==> src/rtl/regfile_write_arbiter_if.sv <==
// Bundle of the arbiter's request, write-port, scoreboard-mark and
// busy-query signals. The arbiter takes the slave view; producers and
// issue logic take the master view.
interface regfile_write_arbiter_if #(
  parameter int DATA_W = 32,
  parameter int ADDR_W = 5
);
  logic              i_req0_valid;
  logic [ADDR_W-1:0] i_req0_addr;
  logic [DATA_W-1:0] i_req0_data;
  logic              o_req0_ready;

  logic              i_req1_valid;
  logic [ADDR_W-1:0] i_req1_addr;
  logic [DATA_W-1:0] i_req1_data;
  logic              o_req1_ready;

  logic              o_we;
  logic [ADDR_W-1:0] o_waddr;
  logic [DATA_W-1:0] o_wdata;

  logic              i_mark_valid;
  logic [ADDR_W-1:0] i_mark_addr;
  logic [ADDR_W-1:0] i_qaddr1;
  logic [ADDR_W-1:0] i_qaddr2;
  logic              o_busy1;
  logic              o_busy2;

  modport slave (
    input  i_req0_valid, i_req0_addr, i_req0_data,
    output o_req0_ready,
    input  i_req1_valid, i_req1_addr, i_req1_data,
    output o_req1_ready,
    output o_we, o_waddr, o_wdata,
    input  i_mark_valid, i_mark_addr, i_qaddr1, i_qaddr2,
    output o_busy1, o_busy2
  );

  modport master (
    output i_req0_valid, i_req0_addr, i_req0_data,
    input  o_req0_ready,
    output i_req1_valid, i_req1_addr, i_req1_data,
    input  o_req1_ready,
    input  o_we, o_waddr, o_wdata,
    output i_mark_valid, i_mark_addr, i_qaddr1, i_qaddr2,
    input  o_busy1, o_busy2
  );
endinterface

==> src/rtl/regfile_write_arbiter.sv <==
// Shares the register-file write port between the pipeline writeback
// (requester 0) and the multi-cycle unit (requester 1). Each requester
// has a one-entry holding register; held writes drain round-robin.
// A pending bit per register tracks outstanding multi-cycle results so
// issue logic can stall on them.
module regfile_write_arbiter #(
  parameter int DATA_W = 32,
  parameter int ADDR_W = 5
) (
  input logic                    clk,
  input logic                    reset,
  regfile_write_arbiter_if.slave bus
);
  localparam int NREG = 1 << ADDR_W;

  logic              h0_vld;
  logic [ADDR_W-1:0] h0_addr;
  logic [DATA_W-1:0] h0_data;
  logic              h1_vld;
  logic [ADDR_W-1:0] h1_addr;
  logic [DATA_W-1:0] h1_data;

  // 1 means requester 1 won the most recent two-way conflict
  logic              last_grant;
  logic [NREG-1:0]   pending;
  logic [NREG-1:0]   pending_nxt;

  logic              both_vld;
  logic              grant0;
  logic              grant1;
  logic              accept0;
  logic              accept1;

  // Round-robin grant from the current holding-register valid bits;
  // nothing is granted while reset is high so no write escapes
  always_comb begin
    both_vld = h0_vld && h1_vld;
    grant0   = 1'b0;
    grant1   = 1'b0;
    if (!reset) begin
      if (both_vld) begin
        grant0 = last_grant;
        grant1 = !last_grant;
      end else begin
        grant0 = h0_vld;
        grant1 = h1_vld;
      end
    end
  end

  // A draining entry can be refilled on the same edge
  assign bus.o_req0_ready = !h0_vld || grant0;
  assign bus.o_req1_ready = !h1_vld || grant1;
  assign accept0 = bus.i_req0_valid && bus.o_req0_ready;
  assign accept1 = bus.i_req1_valid && bus.o_req1_ready;

  // Write port driven from the granted entry; r0 drains without a write
  always_comb begin
    bus.o_we    = 1'b0;
    bus.o_waddr = '0;
    bus.o_wdata = '0;
    if (grant0) begin
      bus.o_waddr = h0_addr;
      bus.o_wdata = h0_data;
      bus.o_we    = (h0_addr != '0);
    end else if (grant1) begin
      bus.o_waddr = h1_addr;
      bus.o_wdata = h1_data;
      bus.o_we    = (h1_addr != '0);
    end
  end

  // Holding-register valid bits: load on accept, clear when drained
  always_ff @(posedge clk) begin
    if (reset) begin
      h0_vld <= 1'b0;
      h1_vld <= 1'b0;
    end else begin
      if (accept0)     h0_vld <= 1'b1;
      else if (grant0) h0_vld <= 1'b0;
      if (accept1)     h1_vld <= 1'b1;
      else if (grant1) h1_vld <= 1'b0;
    end
  end

  // Holding-register payloads; only meaningful while the valid bit is set
  always_ff @(posedge clk) begin
    if (accept0) begin
      h0_addr <= bus.i_req0_addr;
      h0_data <= bus.i_req0_data;
    end
    if (accept1) begin
      h1_addr <= bus.i_req1_addr;
      h1_data <= bus.i_req1_data;
    end
  end

  // Round-robin pointer moves only when both entries competed
  always_ff @(posedge clk) begin
    if (reset) begin
      last_grant <= 1'b1;
    end else if (both_vld) begin
      last_grant <= grant1;
    end
  end

  // Pending scoreboard: h1 grant clears, a mark sets and wins ties
  always_comb begin
    pending_nxt = pending;
    if (grant1) begin
      pending_nxt[h1_addr] = 1'b0;
    end
    if (bus.i_mark_valid && (bus.i_mark_addr != '0)) begin
      pending_nxt[bus.i_mark_addr] = 1'b1;
    end
    pending_nxt[0] = 1'b0;
  end

  // Pending scoreboard register
  always_ff @(posedge clk) begin
    if (reset) begin
      pending <= '0;
    end else begin
      pending <= pending_nxt;
    end
  end

  // r0 is never pending, so a query of address 0 reads back 0
  assign bus.o_busy1 = pending[bus.i_qaddr1];
  assign bus.o_busy2 = pending[bus.i_qaddr2];

endmodule
==> src/flat_wrapper.sv <==
// flat-port wrapper written by rule: the top's interface ports become plain ports
module regfile_write_arbiter_flat 
#(
  parameter int DATA_W = 32,
  parameter int ADDR_W = 5
)
  (clk, reset, bus_i_req0_valid, bus_i_req0_addr, bus_i_req0_data, bus_o_req0_ready, bus_i_req1_valid, bus_i_req1_addr, bus_i_req1_data, bus_o_req1_ready, bus_o_we, bus_o_waddr, bus_o_wdata, bus_i_mark_valid, bus_i_mark_addr, bus_i_qaddr1, bus_i_qaddr2, bus_o_busy1, bus_o_busy2);
  regfile_write_arbiter_if #(.DATA_W(DATA_W), .ADDR_W(ADDR_W)) bus_i ();
  input logic clk;
  input logic reset;
  input wire logic [$bits(bus_i.i_req0_valid)-1:0] bus_i_req0_valid;
  input wire logic [$bits(bus_i.i_req0_addr)-1:0] bus_i_req0_addr;
  input wire logic [$bits(bus_i.i_req0_data)-1:0] bus_i_req0_data;
  output wire logic [$bits(bus_i.o_req0_ready)-1:0] bus_o_req0_ready;
  input wire logic [$bits(bus_i.i_req1_valid)-1:0] bus_i_req1_valid;
  input wire logic [$bits(bus_i.i_req1_addr)-1:0] bus_i_req1_addr;
  input wire logic [$bits(bus_i.i_req1_data)-1:0] bus_i_req1_data;
  output wire logic [$bits(bus_i.o_req1_ready)-1:0] bus_o_req1_ready;
  output wire logic [$bits(bus_i.o_we)-1:0] bus_o_we;
  output wire logic [$bits(bus_i.o_waddr)-1:0] bus_o_waddr;
  output wire logic [$bits(bus_i.o_wdata)-1:0] bus_o_wdata;
  input wire logic [$bits(bus_i.i_mark_valid)-1:0] bus_i_mark_valid;
  input wire logic [$bits(bus_i.i_mark_addr)-1:0] bus_i_mark_addr;
  input wire logic [$bits(bus_i.i_qaddr1)-1:0] bus_i_qaddr1;
  input wire logic [$bits(bus_i.i_qaddr2)-1:0] bus_i_qaddr2;
  output wire logic [$bits(bus_i.o_busy1)-1:0] bus_o_busy1;
  output wire logic [$bits(bus_i.o_busy2)-1:0] bus_o_busy2;
  assign bus_i.i_req0_valid = bus_i_req0_valid;
  assign bus_i.i_req0_addr = bus_i_req0_addr;
  assign bus_i.i_req0_data = bus_i_req0_data;
  assign bus_o_req0_ready = bus_i.o_req0_ready;
  assign bus_i.i_req1_valid = bus_i_req1_valid;
  assign bus_i.i_req1_addr = bus_i_req1_addr;
  assign bus_i.i_req1_data = bus_i_req1_data;
  assign bus_o_req1_ready = bus_i.o_req1_ready;
  assign bus_o_we = bus_i.o_we;
  assign bus_o_waddr = bus_i.o_waddr;
  assign bus_o_wdata = bus_i.o_wdata;
  assign bus_i.i_mark_valid = bus_i_mark_valid;
  assign bus_i.i_mark_addr = bus_i_mark_addr;
  assign bus_i.i_qaddr1 = bus_i_qaddr1;
  assign bus_i.i_qaddr2 = bus_i_qaddr2;
  assign bus_o_busy1 = bus_i.o_busy1;
  assign bus_o_busy2 = bus_i.o_busy2;
  regfile_write_arbiter #(.DATA_W(DATA_W), .ADDR_W(ADDR_W)) u_core (.clk(clk), .reset(reset), .bus(bus_i));
endmodule
==> config.mk <==
export PLATFORM = asap7
export DESIGN_NAME = regfile_write_arbiter_flat
export DESIGN_NICKNAME = d
export VERILOG_FILES = /design/src/rtl/regfile_write_arbiter_if.sv /design/src/rtl/regfile_write_arbiter.sv /design/src/flat_wrapper.sv
export SDC_FILE = /design/constraint.sdc
export NUM_CORES = 1
export LEC_CHECK = 0
export BUFFER_PORTS_ARGS = -buffer_cell BUFx3_ASAP7_75t_R
export CORE_MARGIN = 2
export CORE_UTILIZATION = 55
export CORNER = BC
export CTS_CLUSTER_SIZE = 20
export DETAILED_ROUTE_END_ITERATION = 10
export PLACE_DENSITY = 0.8
export SYNTH_ARGS = -nofsm -noshare
export SYNTH_HDL_FRONTEND = slang
export SYNTH_SLANG_ARGS = --single-unit
==> constraint.sdc <==
# times in ps, capacitances in fF
create_clock -name clk -period 220 [get_ports clk]
set_input_delay 22 -clock clk [delete_from_list [all_inputs] [get_ports clk]]
set_output_delay 22 -clock clk [all_outputs]
set_load 10 [all_outputs]
==> run metrics <==
launching element type of the critical path register; maximum fanout encountered on the critical timing path 3; Syn Area/Cell 0.1275 um2; final setup slack of the worst path -19.83 ps; chip height 15.91 um; clock network latency to the later pin of the worst-skew pair 50 ps; final setup vio count 41; count of final max-slew check failures 0; Synth Cell Area 78.02 um2; power density normalized to cell area 18160 nW/um2; number of buffers added by the clock tree synthesis step 9; Crit-path slowest cell DFFHQNx1; grt peak-use layer M3; CTS tree built; overflow left after global routing 0; overall power consumption 1982 uW; largest buffer count on any clock path 2; chain of cells forming the critical path NAND2x1 -> OA211x2 -> AO21x1 -> OR5x1 -> AND4x1 -> BUFx6f; post-synthesis sequential element count 108; M2 track demand over resource in global routing 21.22%; number of global-route vias before repair 6780; maximum number of pins on one net before global-route repair 35; leakage power total 0.07078 uW; clock slew at the register clock pins of the worst setup and hold paths 23 ps; CP required 198 ps; M3 global-route usage 24.22%; DRC viols 0; number of warnings printed during yosys synthesis 1; TritonCTS Sinks 108; nets in the synthesized netlist 706; Post-Route Hold Slack 1.912 ps; site row count 43; placed wire-length estimate after detailed placement 1415 um; reported max-cap violation count 0; slew of the pin with the lowest slew margin 127.4 ps; number of distinct library cells after synthesis 24; Die Wd 15.91 um; maximum cell stage delay along the critical path 49 ps; Detail Route Antenna Nets 0; largest clock skew in the final design 3.713 ps; per-cell via count in the routed design 7.049; top achievable clock speed 4.170 GHz; buffers and inverters on the worst path 1; count of boundary I/O pins 136; setup repair after global routing missed its margin true; total of buffers placed on input and output ports 135; worst hold path type in -> reg; area growth from synthesis to layout 39.84%; die footprint 253.1 um2; final critical-path required period 239.8 ps; Setup Crit Path Kind reg -> out; CTS H-tree lvls 3; global-route usage over all layers 11.12%; global-route wire length before repair 3547 um; violated checks negative setup slack; per-cell routed wire length 2.369 um; root buffer selected by CTS BUFx4; Peak supply drop 0.009297 V; routed wire length 2352 um; Cells after Synth 612; post-route fraction of the period consumed by the critical path 109.0%; area of all sequential standard cells 31.49 um2; count of final hold-check violations 0; net total in the final layout 997; portion of the post-synthesis area used by sequential elements 40.37%; # fillers 570; total iterations of the first detailed-routing run 4; kind of cell adding the most delay to the critical path simple AND/OR/NAND/NOR gates; Core Box Area 137.3 um2; Worst EP arrival 218 ps; total number of vias 7000; count of antenna diodes in the layout 0; max-slew headroom at the worst pin 60.18%; starting density of the core 56.82%; First DRT Iteration DRCs 227; status finished, violations left; GR M4 Demand/Resource 4.061%; multi-input combinational cell area 40.55 um2; share of post-route cells with drive strength above 1 42.12%; GP Congestion 0.5683; Worst Setup End Kind output pin
## report_power, final
| group | total [uW] | internal, uW | switching, uW | leakage (uW) |
|---|---|---|---|---|
| registers | 929 | 842 | 87.0 | 0.0170 |
| clock network | 471 | 211 | 260 | 0.00168 |
| logic | 582 | 287 | 295 | 0.0521 |
| total | 1980 | 1340 | 642 | 0.0708 |
## cells in the final DEF (no fill, tap or decap), types with 2 or more instances in the layout
cell type,n
AND2x2,8
AND3x1,24
AND4x1,3
AO21x1,120
AO21x2,2
AO222x2,4
AOI21x1,31
AOI22x1,2
BUFx12f,4
BUFx2,157
BUFx3,112
BUFx4,9
BUFx6f,53
DFFHQNx1,108
INVx1,46
NAND2x1,40
NAND2x2,2
NOR2x1,94
OA211x2,16
OA21x2,5
OAI22x1,38
OR2x2,3
OR3x1,4
OR4x1,11
OR5x1,2
## synthesized netlist by cell type
library cell	count	share of area [%]
OA21x2	5	0.65
AND3x1	24	2.7
OAI21x1	1	0.15
BUFx3	6	0.67
OA211x2	16	2.4
AO222x2	4	0.90
INVx1	46	2.6
AND2x2	8	0.90
BUFx2	33	3.1
OAI22x1	38	7.1
NOR2x1	94	11
AO21x1	121	14
AOI21x1	31	4.6
NAND2x1	42	4.7
OR5x1	2	0.30
OR4x1	11	1.4
AO21x2	1	0.13
AOI22x1	2	0.37
OR2x2	3	0.34
OR3x1	4	0.45
AND4x1	3	0.39
DFFHQNx1	108	40
BUFx6f	8	1.5
AND5x1	1	0.15
## flip-flops by register name, summed over array words and instances (netlist names)
| name | cells |
|---|---|
| u_core.h1_vld | 1 |
| u_core.h1_addr | 5 |
| u_core.pending | 31 |
| u_core.h1_data | 32 |
| u_core.last_grant | 1 |
| u_core.h0_data | 32 |
| u_core.h0_addr | 5 |
| u_core.h0_vld | 1 |
## worst min-delay path, stage by stage
cell    delay, ps
BUFx3          11
OR3x1          12
OA21x2         16
NOR2x1          6
## timing repair
action | in CTS | in global routing
setup endpoints to repair | 40 | 51
setup buffers | 14 | 3
hold buffers | 157 | 0
pin swaps | 25 | 13
gates resized for setup | 110 | 5
gates cloned | 7 | 0
endpoints found under the hold margin | 79 | 0
## logic make-up after synthesis
family	synth area share, %
AOI/OAI and AO/OA	29.90
and+or+nand+nor	21.90
DFF	40.37
buffers and inverters	7.830
## layout make-up
cell class,count,area share [%]
clock inverter,3,0.4544
inverter,46,1.844
sequential,108,28.87
tap,86,2.299
clock buffer,12,1.564
multi-input combinational,411,37.16
timing repair buffer,327,27.81
## final timing paths
path                           start            endpoint  slack (ps)  depth (start not counted)
setup / recovery  u_core.pending[26]         bus_o_busy1         -20                          6
hold / removal    bus_i_mark_addr[1]  u_core.pending[17]           2                          4
setup reg to reg       u_core.h0_vld  u_core.h0_data[22]           3                          8
hold reg to reg   u_core.pending[21]  u_core.pending[21]          46                          2
## per-stage QoR
step                cell area (um2)  cells  utilization [%]  worst slack [ps]  setup TNS, ps
finish                        109.1    993            79.46            -19.83         -574.2
global route                  109.1    993            79.46            -25.18         -797.8
CTS                           109.6    994            79.82            -20.56         -519.0
detailed placement            89.90    801            65.48             19.25              0
global placement              89.90    801            65.48             22.57              0
floorplan                     78.02    612                -             19.02              0
## layer usage
metal / wire length (um) / up-vias
M1: - / 2679
M2: 751 / 3684
M3: 1183 / 536
M4: 255 / 101
M5: 161 / 0
M6: 0 / 0
M7: 0 / -
Power figures use the tool's default switching activity.
